`config.mk`:
```
export PLATFORM = ihp-sg13g2
export DESIGN_NAME = cam_ov7670_tx
export DESIGN_NICKNAME = d
export VERILOG_FILES = /design/src/rtl/cam_pkg.sv /design/src/rtl/cam_colorbar_rom.sv /design/src/rtl/cam_ov7670_tx.sv
export SDC_FILE = /design/constraint.sdc
export NUM_CORES = 1
export LEC_CHECK = 0
export BUFFER_PORTS_ARGS = -buffer_cell sg13g2_buf_2
export CAP_MARGIN = 15
export CORE_ASPECT_RATIO = 1.25
export CORE_MARGIN = 22
export CORE_UTILIZATION = 45
export DETAILED_ROUTE_END_ITERATION = 16
export PLACE_DENSITY_LB_ADDON = 0.15
export SETUP_SLACK_MARGIN = 0.05
export SYNTH_ARGS = -nofsm -noshare
export SYNTH_HDL_FRONTEND = slang
export SYNTH_SLANG_ARGS = --single-unit
```
`constraint.sdc`:
```
create_clock -name clk -period 2.7 [get_ports clk]
set_input_delay 0 -clock clk [delete_from_list [all_inputs] [get_ports clk]]
set_output_delay 0 -clock clk [all_outputs]
set_load 0.02 [all_outputs]
```
`src/rtl/cam_pkg.sv`:
```
// Shared definitions for the OV7670-style camera transmitter: FSM states,
// default QVGA timing and the RGB565 colour-bar palette.
package cam_pkg;

   typedef enum logic [2:0] {
      ST_IDLE,
      ST_VSYNC,
      ST_VFRONT,
      ST_ACTIVE,
      ST_VBACK
   } cam_state_e;

   localparam int H_ACTIVE_DEF    = 320;
   localparam int V_ACTIVE_DEF    = 240;
   localparam int H_BLANK_DEF     = 144;
   localparam int VSYNC_LINES_DEF = 3;
   localparam int V_FRONT_DEF     = 17;
   localparam int V_BACK_DEF      = 10;

   localparam logic [15:0] BAR_WHITE   = 16'hFFFF;
   localparam logic [15:0] BAR_YELLOW  = 16'hFFE0;
   localparam logic [15:0] BAR_CYAN    = 16'h07FF;
   localparam logic [15:0] BAR_GREEN   = 16'h07E0;
   localparam logic [15:0] BAR_MAGENTA = 16'hF81F;
   localparam logic [15:0] BAR_RED     = 16'hF800;
   localparam logic [15:0] BAR_BLUE    = 16'h001F;
   localparam logic [15:0] BAR_BLACK   = 16'h0000;

   function automatic logic [15:0] bar_color(input logic [2:0] idx);
      case (idx)
         3'd0:    return BAR_WHITE;
         3'd1:    return BAR_YELLOW;
         3'd2:    return BAR_CYAN;
         3'd3:    return BAR_GREEN;
         3'd4:    return BAR_MAGENTA;
         3'd5:    return BAR_RED;
         3'd6:    return BAR_BLUE;
         default: return BAR_BLACK;
      endcase
   endfunction

endpackage

```
`src/rtl/cam_colorbar_rom.sv`:
```
// Maps a horizontal pixel index to the RGB565 colour of one of eight
// equal-width vertical bars.
module cam_colorbar_rom
   import cam_pkg::*;
#(
   parameter int H_ACTIVE = H_ACTIVE_DEF,
   parameter int X_W      = 9
) (
   input  logic [X_W-1:0] x_i,
   output logic [15:0]    rgb_o
);

   localparam int BAR_W = (H_ACTIVE / 8 > 0) ? H_ACTIVE / 8 : 1;

   logic [X_W-1:0] bar;

   always_comb begin
      bar   = x_i / X_W'(BAR_W);
      rgb_o = (bar > X_W'(7)) ? BAR_BLACK : bar_color(bar[2:0]);
   end

endmodule

```
`src/rtl/cam_ov7670_tx.sv`:
```
// OV7670-style camera transmitter: PCLK = clk/2, VSYNC/HREF framing and an RGB565
// byte stream. Define COLORBAR_EN to replace px_color with an 8-bar test pattern.
module cam_ov7670_tx
   import cam_pkg::*;
#(
   parameter int H_ACTIVE    = H_ACTIVE_DEF,
   parameter int V_ACTIVE    = V_ACTIVE_DEF,
   parameter int H_BLANK     = H_BLANK_DEF,
   parameter int VSYNC_LINES = VSYNC_LINES_DEF,
   parameter int V_FRONT     = V_FRONT_DEF,
   parameter int V_BACK      = V_BACK_DEF
) (
   input  logic        clk,
   input  logic        rst,
   input  logic        en,
   input  logic [15:0] px_color,
   output logic        cam_pclk,
   output logic        cam_vsync,
   output logic        cam_href,
   output logic [7:0]  cam_px_data,
   output logic        frame_done,
   output logic        busy
);

   localparam int LINE_LEN  = 2 * H_ACTIVE + H_BLANK;
   localparam int BYTE_W    = $clog2(LINE_LEN);
   localparam int MAX_VS_VF = (VSYNC_LINES > V_FRONT) ? VSYNC_LINES : V_FRONT;
   localparam int MAX_VA_VB = (V_ACTIVE > V_BACK) ? V_ACTIVE : V_BACK;
   localparam int MAX_LINES = (MAX_VS_VF > MAX_VA_VB) ? MAX_VS_VF : MAX_VA_VB;
   localparam int LINE_W    = $clog2(MAX_LINES + 1);

   localparam logic [BYTE_W-1:0] LAST_BYTE  = BYTE_W'(LINE_LEN - 1);
   localparam logic [BYTE_W-1:0] HREF_BYTES = BYTE_W'(2 * H_ACTIVE);

   cam_state_e        state_q, state_d;
   logic [BYTE_W-1:0] byte_q, byte_d;
   logic [LINE_W-1:0] line_q, line_d, last_line;
   logic [7:0]        px_lo_q;
   logic              pclk_q, vsync_q, href_q, done_q, busy_q;
   logic [7:0]        data_q;
   logic              frame_end, href_d;
   logic [15:0]       px_src;

   always_comb begin
      case (state_q)
         ST_VSYNC:  last_line = LINE_W'(VSYNC_LINES - 1);
         ST_VFRONT: last_line = LINE_W'(V_FRONT - 1);
         ST_ACTIVE: last_line = LINE_W'(V_ACTIVE - 1);
         default:   last_line = LINE_W'(V_BACK - 1);
      endcase
   end

   // Position of the next PCLK period: byte wraps into line, line wraps into state.
   always_comb begin
      state_d   = state_q;
      byte_d    = byte_q + 1'b1;
      line_d    = line_q;
      frame_end = 1'b0;
      if (byte_q == LAST_BYTE) begin
         byte_d = '0;
         if (line_q == last_line) begin
            line_d = '0;
            case (state_q)
               ST_VSYNC:  state_d = ST_VFRONT;
               ST_VFRONT: state_d = ST_ACTIVE;
               ST_ACTIVE: state_d = ST_VBACK;
               ST_VBACK: begin
                  frame_end = 1'b1;
                  state_d   = en ? ST_VSYNC : ST_IDLE;
               end
               default:   state_d = ST_IDLE;
            endcase
         end else begin
            line_d = line_q + 1'b1;
         end
      end
      href_d = (state_d == ST_ACTIVE) && (byte_d < HREF_BYTES);
   end

`ifdef COLORBAR_EN
   logic [BYTE_W-2:0] x_d;
   logic              unused_px_color;

   assign x_d             = byte_d[BYTE_W-1:1];
   assign unused_px_color = ^px_color;

   cam_colorbar_rom #(
      .H_ACTIVE (H_ACTIVE),
      .X_W      (BYTE_W - 1)
   ) u_colorbar_rom (
      .x_i   (x_d),
      .rgb_o (px_src)
   );
`else
   assign px_src = px_color;
`endif

   // Entering VSYNC from IDLE counts as the first PCLK fall; every later update waits for pclk 1->0.
   always_ff @(posedge clk) begin
      if (rst) begin
         state_q <= ST_IDLE;
         byte_q  <= '0;
         line_q  <= '0;
         px_lo_q <= '0;
         pclk_q  <= 1'b0;
         vsync_q <= 1'b0;
         href_q  <= 1'b0;
         data_q  <= '0;
         done_q  <= 1'b0;
         busy_q  <= 1'b0;
      end else if (state_q == ST_IDLE) begin
         pclk_q <= 1'b0;
         done_q <= 1'b0;
         byte_q <= '0;
         line_q <= '0;
         if (en) begin
            state_q <= ST_VSYNC;
            vsync_q <= 1'b1;
            busy_q  <= 1'b1;
         end
      end else begin
         pclk_q <= ~pclk_q;
         done_q <= 1'b0;
         if (pclk_q) begin
            state_q <= state_d;
            byte_q  <= byte_d;
            line_q  <= line_d;
            vsync_q <= (state_d == ST_VSYNC);
            href_q  <= href_d;
            done_q  <= frame_end;
            busy_q  <= (state_d != ST_IDLE);
            if (href_d && !byte_d[0]) begin
               px_lo_q <= px_src[7:0];
               data_q  <= px_src[15:8];
            end else if (href_d) begin
               data_q  <= px_lo_q;
            end else begin
               data_q  <= '0;
            end
         end
      end
   end

   assign cam_pclk    = pclk_q;
   assign cam_vsync   = vsync_q;
   assign cam_href    = href_q;
   assign cam_px_data = data_q;
   assign frame_done  = done_q;
   assign busy        = busy_q;

endmodule

```
==> results of run 1 <==
metal layers:
metal,vias up,track usage (%),share of wire (%)
Metal4,0,0,0.69
Metal1,1093,-,-
Metal2,853,14.2,59
Metal3,12,7.25,40
Metal5,-,0,0
power breakdown:
part / switching [W] / internal [W]
combinational: 0.0000463 / 0.0000423
sequential: 0.00000669 / 0.000851
clock: 0.000147 / 0.000129
cell type report:
class	count	area, sq um	share of cell area (%)
flip-flops and latches	42	2060	39.7
multi-input cells	202	1970	38.0
repair buffers	61	653	12.6
tie cells	42	305	5.87
clock buffers	9	131	2.52
inverters	7	38.1	0.734
clock inverters	6	32.7	0.629
critical path, stage by stage (launching register included):
cell	delay, ns
dfrbpq_1	0.23
nor4_2	0.17
nand3_1	0.24
or2_1	0.19
nor3_2	0.24
mux2_2	0.24
buf_1	0.13
buf_1	0.16
nand2b_1	0.11
a21oi_1	0.08
registers in the layout, summed over array words and instances (netlist names):
| register | flops |
|---|---|
| frame_done | 1 |
| px_lo_q | 8 |
| line_q | 8 |
| cam_px_data | 8 |
| byte_q | 10 |
| state_q | 3 |
| cam_vsync | 1 |
| busy | 1 |
| cam_href | 1 |
| cam_pclk | 1 |
metrics by stage:
stage	cell area, sq um	power [W]	setup WS, ns	hold slack [ns]
6_report	5190	0.00122	0.802	0.211
5_1_grt	5190	0.00127	0.639	0.202
4_1_cts	5190	0.00123	0.804	0.187
3_5_place_dp	4750	0.000941	0.822	0.174
3_3_place_gp	4750	0.000942	0.905	0.172
2_1_floorplan	4490	0.000917	1.18	0.103
cells in the mapped netlist (all sizes together):
library cell  instances  share of area [%]
a21o                  3               0.91
a21oi                30                6.5
a221oi                3                1.0
a22oi                 2               0.52
and2                  4               0.87
and3                  3               0.91
and4                  2               0.74
buf                  11                2.8
dfrbpq               42                 49
inv                   7               0.91
mux2                  7                3.1
nand2                33                5.7
nand2b               14                3.0
nand3                 8                1.7
nand3b                4                1.2
nand4                 3               0.78
nor2                 27                4.7
nor2b                15                3.2
nor3                  8                1.9
nor4                  4                1.3
o21ai                13                2.8
or2                   4               0.87
or3                   1               0.35
or4                   1               0.35
tiehi                 1               0.17
xnor2                 6                2.1
xor2                  7                2.4
what timing repair did:
action,CTS,global route
hold buffers,17,0
resized for setup,0,0
setup buffers,0,0
endpoints found under the hold margin,19,0
cell families (layout without fill, tap and decap cells):
| kind of cell | count (synthesis) | count (layout) |
|---|---|---|
| muxes | 7 | 7 |
| buffers and inverters | 18 | 83 |
| AOI/OAI and AO/OA | 51 | 51 |
| other | 1 | 42 |
| xor gates and xnor gates | 13 | 13 |
| DFF | 42 | 42 |
| and+or+nand+nor | 131 | 131 |
worst max-delay path by stage:
stage / endpoint / slack, ns
6_report: px_lo_q[7] / 0.80
5_1_grt: px_lo_q[7] / 0.64
4_1_cts: px_lo_q[7] / 0.80
3_5_place_dp: px_lo_q[7] / 0.82
3_3_place_gp: px_lo_q[6] / 0.91
2_1_floorplan: px_lo_q[6] / 1.18
==> results.yml, run 1 <==
run_status:
  status: "finished clean"
critical_path:
  crit_arrival_ns: 2.00
  r2r-start: "byte_q[5]"
  regToRegEndpoint: "px_lo_q[7]"
  critical_path_class: "flop to flop"
  cp-startpoint: "byte_q[5]"
  end_kind: "flop"
  worstRegToRegCells: 9
  crit_required_ns: 2.80
  r2r_slack_ns: 0.80
  path_max_fanout: 8
  start_kind: "flop"
logic_synthesis:
  syn_area_sq_um: 4190
  yosysSeqAreaShare_pct: 49.1
  yosysWarnings: 1
  synth_xor_area_share_pct: 4.50
  synth-seq-cells: 42
  synth-simple-area-share_pct: 27.7
  synthMuxAreaShare_pct: 3.12
  synth_comb_area_leader: "simple AND/OR/NAND/NOR gates"
  synth_area_per_cell_sq_um: 15.9
  synth.distinct_cells: 34
  synth_compound_area_share_pct: 11.8
  synthCells: 263
min_path:
  hold_path_class: "input port to flop"
  worstHoldPathCells: 5
  min-delay-start: "en"
  min_delay_worst_endpoint: "state_q[0]"
floorplan:
  fp.dieH_um: 152
  rows: 28
  taps: 0
  dieArea_sq_um: 19800
  ios: 32
  core_area_sq_um: 9090
  initial_core_util_pct: 46.1
  die-width_um: 130
drt:
  post_drt_wl_per_cell_um: 19.7
  drt_pass1_iterations: 4
  finalWirelength_mm: 7.25
  wl_metal3_mm: 2.93
  drtIter0Drc: 106
  viasPerCell: 5.31
  num_vias: 1958
  wl_metal2_mm: 4.27
  final_antenna_net_count: 0
  drcViolationCount: 0
  wl_metal4_um: 50
clocking:
  cts_buffer_depth: 2
  cts_tree: "built"
  root_buffer: "buf_4"
  path_clk_slew_ns: 0.05
  cts.sinks: 42
  cts-buffers-inserted: 9
  insertion_delay_ns: 0.23
  htree_num_levels: 3
timing:
  final-hold-violation-count: 0
  period_minus_slack_ns: 1.90
  fmax_mhz: 527
  maxSlewHeadroom_pct: 89.9
  tightest_slew_ns: 0.253
  setup_tns_ns: 0
  rsz0062_at_grt: "false"
  fin_worst_skew_ns: 0.00544
  fin_crit_sh_pct: 70.3
  finalSetupViolations: 0
  fanout_violations: 0
  slew_violations: 0
placement:
  routabilityCongestion: 0.511
  io_buffers: 31
  dpl.hpwl_mm: 5.50
  place_inst: 337
layout:
  final_cell_mix: "dfrbpq_1, tiehi, nand2_1"
  nets: 384
  antennaDiodeCount: 0
  drive_above_1_share_pct: 12.5
  fin_util_pct: 57.1
  layout.cells.non_filler: 369
  syn_to_final_growth_pct: 23.8
  fillers: 502
global_route:
  antenna_found_initial: 0
  gr-usage-all-layers_pct: 5.15
  grt_max_degree: 9
  grt_remaining_overflow: 0
  grt_pass1_vias: 1926
  grt_pass1_wl_mm: 11.5
power:
  power_per_cell_area_nw_per_um2: 236
  total_leakage_power_nw: 266
  ir_drop_mv: 4.59
flow_run:
  max_cap_viol_count: 0
Note: power is estimated with default switching activity, not from simulation.
==> run 2, diff against run 1 <==
==> constraint.sdc (replaced) <==
create_clock -name clk -period 1.53 [get_ports clk]
set_input_delay 0 -clock clk [delete_from_list [all_inputs] [get_ports clk]]
set_output_delay 0 -clock clk [all_outputs]
set_load 0.02 [all_outputs]
==> results.yml, run 2 (same netlist as run 1, synthesis figures left out) <==
power:
  ir_drop_mv: 2.52
  total_leakage_power_nw: 251
  power_per_cell_area_nw_per_um2: 401
floorplan:
  taps: 0
  fp.dieH_um: 152
  die-width_um: 130
  ios: 32
  rows: 28
  core_area_sq_um: 9090
  initial_core_util_pct: 46.1
  dieArea_sq_um: 19800
placement:
  dpl.hpwl_mm: 5.62
  place_inst: 345
  routabilityCongestion: 0.515
  io_buffers: 31
critical_path:
  path_max_fanout: 8
  crit_arrival_ns: 1.55
  crit_chain: "nor4_2 > nand3_1 > or2_1 > nor3_2 > mux2_2 > buf_8 > nand2b_1 > a21oi_1"
  regToRegEndpoint: "px_lo_q[5]"
  crit_slowest_cell: "mux2_2"
  r2r-start: "byte_q[7]"
  start_kind: "flop"
  r2r_slack_ns: 0.08
  critical_path_class: "flop to flop"
  crit_required_ns: 1.63
  worstRegToRegCells: 8
  end_kind: "flop"
  critPathMaxStageDelay_ns: 0.27
timing:
  fmax_mhz: 688
  fin_crit_sh_pct: 95.0
  slew_violations: 0
  tightest_slew_ns: 0.267
  rsz0062_at_grt: "true"
  final-hold-violation-count: 0
  fin_worst_skew_ns: 0.00755
  finalSetupViolations: 0
  period_minus_slack_ns: 1.45
  fanout_violations: 0
  maxSlewHeadroom_pct: 89.4
drt:
  finalWirelength_mm: 7.67
  drt_pass1_iterations: 4
  wl_metal2_mm: 4.41
  num_vias: 2068
  post_drt_wl_per_cell_um: 19.8
  final_antenna_net_count: 0
  drtIter0Drc: 92
  wl_metal4_um: 162
  viasPerCell: 5.34
  drcViolationCount: 0
  wl_metal3_mm: 3.09
layout:
  top_register: "byte_q"
  fin_util_pct: 59.6
  syn_to_final_growth_pct: 29.2
  final_cell_mix: "tiehi, dfrbpq_1, buf_2"
  antennaDiodeCount: 0
  nets: 401
  layout_commonest_cell: "tiehi"
  layout.cells.non_filler: 387
  largest_reg_flops: 10
  drive_above_1_share_pct: 16.5
clocking:
  root_buffer: "buf_4"
  insertion_delay_ns: 0.23
  cts-buffers-inserted: 9
  cts_buffer_depth: 2
  path_clk_slew_ns: 0.05
  htree_num_levels: 3
  cts_tree: "built"
  cts.sinks: 42
global_route:
  grt_max_degree: 9
  grt_remaining_overflow: 0
  grt_pass1_wl_mm: 11.9
  antenna_found_initial: 0
  grt_pass1_vias: 2047
  gr-usage-all-layers_pct: 5.38
min_path:
  worstHoldPathCells: 3
  min-delay-start: "rst"
  min_delay_worst_endpoint: "cam_vsync"
  hold_path_class: "input port to flop"
run_status:
  status: "finished clean"
flow_run:
  max_cap_viol_count: 0
## run 2: changes by cell type in the layout (fill, tap and decap cells not counted), moves of 3 or more
cell      previous run  this run
a21oi_1             30        27
a21oi_2              0         3
buf_1               13        26
buf_2               31        34
buf_8                0         3
dfrbpq_1            42        37
dfrbpq_2             0         5
## run 2: how the worst max path moves through the flow
stage / cells past startpoint / start / end
after global placement: 8 / state_q[0] / cam_px_data[0]
after floorplan: 8 / byte_q[4] / px_lo_q[6]
after CTS: 8 / byte_q[6] / line_q[7]
final: 8 / byte_q[7] / px_lo_q[5]
after global routing: 10 / byte_q[7] / cam_vsync
after detailed placement: 8 / byte_q[6] / line_q[7]
## run 2: area by class of cell
| cell class | instances | area (sq um) |
|---|---|---|
| clock buffers | 10 | 138 |
| clock inverters | 6 | 32.7 |
| fillers | 511 | 3680 |
| inverters | 7 | 38.1 |
| multi-input cells | 202 | 2010 |
| flip-flops and latches | 42 | 2070 |
| tie cells | 42 | 305 |
| repair buffers | 78 | 822 |
## run 2: power by group
| part | internal [W] | switching [W] | total (W) |
|---|---|---|---|
| sequential | 0.00150 | 0.00000973 | 0.00151 |
| clock | 0.000235 | 0.000261 | 0.000497 |
| combinational | 0.0000771 | 0.0000872 | 0.000164 |
| total | 0.00181 | 0.000358 | 0.00217 |
## run 2: metrics by stage
stage	hold slack (ns)	power (W)	TNS, ns	instance area, sq um	setup slack (ns)
2_1_floorplan	0.103	0.00162	0	4490	0.0559
3_3_place_gp	0.175	0.00167	0	4820	0.0792
3_5_place_dp	0.179	0.00167	0	4820	0.0708
4_1_cts	0.0709	0.00219	0	5250	0.0527
5_1_grt	0.103	0.00226	-0.245	5420	-0.0444
6_report	0.0877	0.00217	0	5420	0.0766
## run 2: per-layer routing
metal	GRT usage [%]	share of wire [%]	vias to the layer above
Metal5	0	0	-
Metal4	0	2.1	0
Metal3	8.17	40	33
Metal2	14.1	58	904
Metal1	-	-	1131
## run 2: timing repair
item                                   CTS  global route
hold buffers                            16             0
endpoints found under the hold margin   16             0
setup endpoints to repair                0            24
setup buffers                            0            10
gates resized for setup                  0            18
## run 2: critical path, delay by kind of cell (launching register included)
kind / cells / cell delay [ns]
and+or+nand+nor: 5 / 0.66
muxes: 1 / 0.27
DFF: 1 / 0.22
buffers and inverters: 1 / 0.11
AOI/OAI and AO/OA: 1 / 0.07
==> run 3, diff against run 2 <==
--- a/config.mk
+++ b/config.mk
@@ -9,10 +9,12 @@
 export CAP_MARGIN = 15
 export CORE_ASPECT_RATIO = 1.25
 export CORE_MARGIN = 22
-export CORE_UTILIZATION = 45
+export CORE_UTILIZATION = 50
 export DETAILED_ROUTE_END_ITERATION = 16
 export PLACE_DENSITY_LB_ADDON = 0.15
 export SETUP_SLACK_MARGIN = 0.05
 export SYNTH_ARGS = -nofsm -noshare
 export SYNTH_HDL_FRONTEND = slang
+export SYNTH_HIERARCHICAL = 1
 export SYNTH_SLANG_ARGS = --single-unit
+export TNS_END_PERCENT = 50
==> results.yml, run 3 <==
run_status:
  status: "finished clean"
timing:
  period_minus_slack_ns: 1.45
  fin_worst_skew_ns: 0.00739
  tightest_slew_ns: 0.233
  maxSlewHeadroom_pct: 90.7
  final-hold-violation-count: 0
  setup_tns_ns: 0
  rsz0062_at_grt: "true"
  finalSetupViolations: 0
  timing.final.ws_setup_ns: 0.0848
  slew_violations: 0
  fin_crit_sh_pct: 94.5
  fanout_violations: 0
  fmax_mhz: 692
layout:
  syn_to_final_growth_pct: 28.5
  largest_reg_flops: 10
  top_register: "byte_q"
  layout.cells.non_filler: 390
  fillers: 413
  drive_above_1_share_pct: 15.6
  nets: 404
  final_cell_mix: "tiehi, dfrbpq_1, nand2_1, buf_2, buf_1"
  antennaDiodeCount: 0
  fin_util_pct: 67.1
  layout_commonest_cell: "tiehi"
logic_synthesis:
  synth_area_leaders: "dfrbpq_1, a21oi_1, nand2_1, nor2_1, nor2b_1"
  yosysSeqAreaShare_pct: 49.1
  synth-seq-cells: 42
  synth_commonest_cells: "dfrbpq_1, nand2_1, a21oi_1"
  synth.distinct_cells: 34
  synth_ff_type: "dfrbpq_1"
  synth_most_common_cell: "dfrbpq_1"
  yosys.area.top_type: "dfrbpq_1"
  synthCells: 263
  yosysWarnings: 3
  synth_area_per_cell_sq_um: 15.9
  syn_area_sq_um: 4190
  yosys.area.top_type_share_pct: 49.1
global_route:
  antenna_found_initial: 0
  grt_max_degree: 9
  grt_pass1_wl_mm: 12.6
  grt_remaining_overflow: 0
  grt_pass1_vias: 2094
  gr-usage-all-layers_pct: 6.08
critical_path:
  critPathMaxStageDelay_ns: 0.21
  crit_arrival_ns: 1.55
  worstRegToRegCells: 8
  start_kind: "flop"
  crit_slowest_cell: "dfrbpq_2"
  crit_required_ns: 1.64
  r2r-start: "byte_q[4]"
  critical_path_class: "flop to flop"
  end_kind: "flop"
  path_max_fanout: 6
  r2r_slack_ns: 0.08
  crit_chain: "nor4_2 > nand3_1 > buf_2 > nor3_2 > and3_2 > nand4_1 > mux2_1 > nor2b_1"
  regToRegEndpoint: "line_q[7]"
  critical_path.top_delay_family: "simple AND/OR/NAND/NOR gates"
  crit_buf_inv: 1
floorplan:
  taps: 0
  rows: 26
  fp.dieH_um: 146
  core_area_sq_um: 8020
  ios: 32
  die-width_um: 126
  dieArea_sq_um: 18400
  initial_core_util_pct: 52.3
power:
  ir_drop_mv: 3.21
  total_leakage_power_nw: 191
  power_per_cell_area_nw_per_um2: 403
min_path:
  min_delay_worst_endpoint: "cam_px_data[4]"
  min-delay-start: "px_color[12]"
  hold_path_class: "input port to flop"
  worstHoldPathCells: 3
clocking:
  insertion_delay_ns: 0.23
  path_clk_slew_ns: 0.05
  cts_buffer_depth: 2
  cts-buffers-inserted: 9
  root_buffer: "buf_4"
  cts_tree: "built"
  cts.sinks: 42
  htree_num_levels: 3
placement:
  routabilityCongestion: 0.483
  dpl.hpwl_mm: 5.62
  place_inst: 346
  io_buffers: 31
  detailedPlace.worstSlack_ns: 0.0121
drt:
  num_vias: 2087
  finalWirelength_mm: 7.88
  post_drt_wl_per_cell_um: 20.2
  drcViolationCount: 0
  final_antenna_net_count: 0
  drt_pass1_iterations: 4
  viasPerCell: 5.35
  drtIter0Drc: 121
flow_run:
  max_cap_viol_count: 0
-- run 3: cell count changes in the layout (fill, tap and decap cells not counted), moves of 2 or more --
cell,previous run,this run
buf_8,3,1
buf_4,9,11
a21oi_2,3,1
a21oi_1,27,29
buf_1,26,31
-- run 3: worst max path at each step --
stage	startpoint	end	slack [ns]	cells past startpoint
after floorplan	byte_q[4]	px_lo_q[6]	0.06	8
after global placement	state_q[0]	cam_px_data[0]	0.07	8
after detailed placement	state_q[0]	cam_px_data[4]	0.01	8
after CTS	byte_q[6]	line_q[7]	0.05	8
after global routing	byte_q[6]	line_q[7]	-0.03	8
final	byte_q[4]	line_q[7]	0.08	8
-- run 3: timing repair --
| item | 4_1_cts | 5_1_grt |
|---|---|---|
| gates resized for setup | 3 | 12 |
| pin swaps | 1 | 9 |
| endpoints found under the hold margin | 15 | 0 |
| endpoints found under the setup margin | 9 | 26 |
| hold buffers | 15 | 0 |
| setup buffers | 0 | 14 |
-- run 3: final cells by class --
| type | count | area [sq um] | area share (%) |
|---|---|---|---|
| Multi-Input combinational cell | 202 | 1990 | 36.9 |
| Inverter | 7 | 38.1 | 0.708 |
| Tie cell | 42 | 305 | 5.66 |
| Sequential cell | 42 | 2070 | 38.4 |
| Timing Repair Buffer | 81 | 815 | 15.1 |
| Clock buffer | 10 | 138 | 2.56 |
| Clock inverter | 6 | 32.7 | 0.606 |
-- run 3: power breakdown --
group	internal, W	switching [W]
combinational	0.0000764	0.0000881
sequential	0.00150	0.0000106
clock	0.000235	0.000259
-- run 3: worst min-delay path: cells and delay by family --
kind                   cells  cell delay [ns]
buffers and inverters      1             0.06
AOI/OAI and AO/OA          2             0.18
-- run 3: routing by layer --
layer / part of all wire [%] / vias to the layer above / wire (um) / track usage, %
Metal1: - / 1141 / - / -
Metal2: 60 / 908 / 4760 / 16.9
Metal3: 37 / 38 / 2950 / 8.44
Metal4: 2.3 / 0 / 179 / 0
Metal5: 0 / - / 0 / 0
-- run 3: kinds of logic after synthesis --
group / synth area share, %
AND/OR/NAND/NOR: 27.7
flip-flops: 49.1
buffers and inverters: 3.68
XOR/XNOR: 4.50
multiplexers: 3.12
other: 0.173
AO/OA/AOI/OAI: 11.8
-- run 3: stage by stage --
stage                     power (W)  hold slack [ns]  instance area [sq um]
after floorplan             0.00162            0.103                   4490
after global placement      0.00167            0.173                   4820
after detailed placement    0.00167            0.177                   4820
after CTS                   0.00219          0.00245                   5240
after global routing        0.00225           0.0537                   5390
final                       0.00217           0.0515                   5390
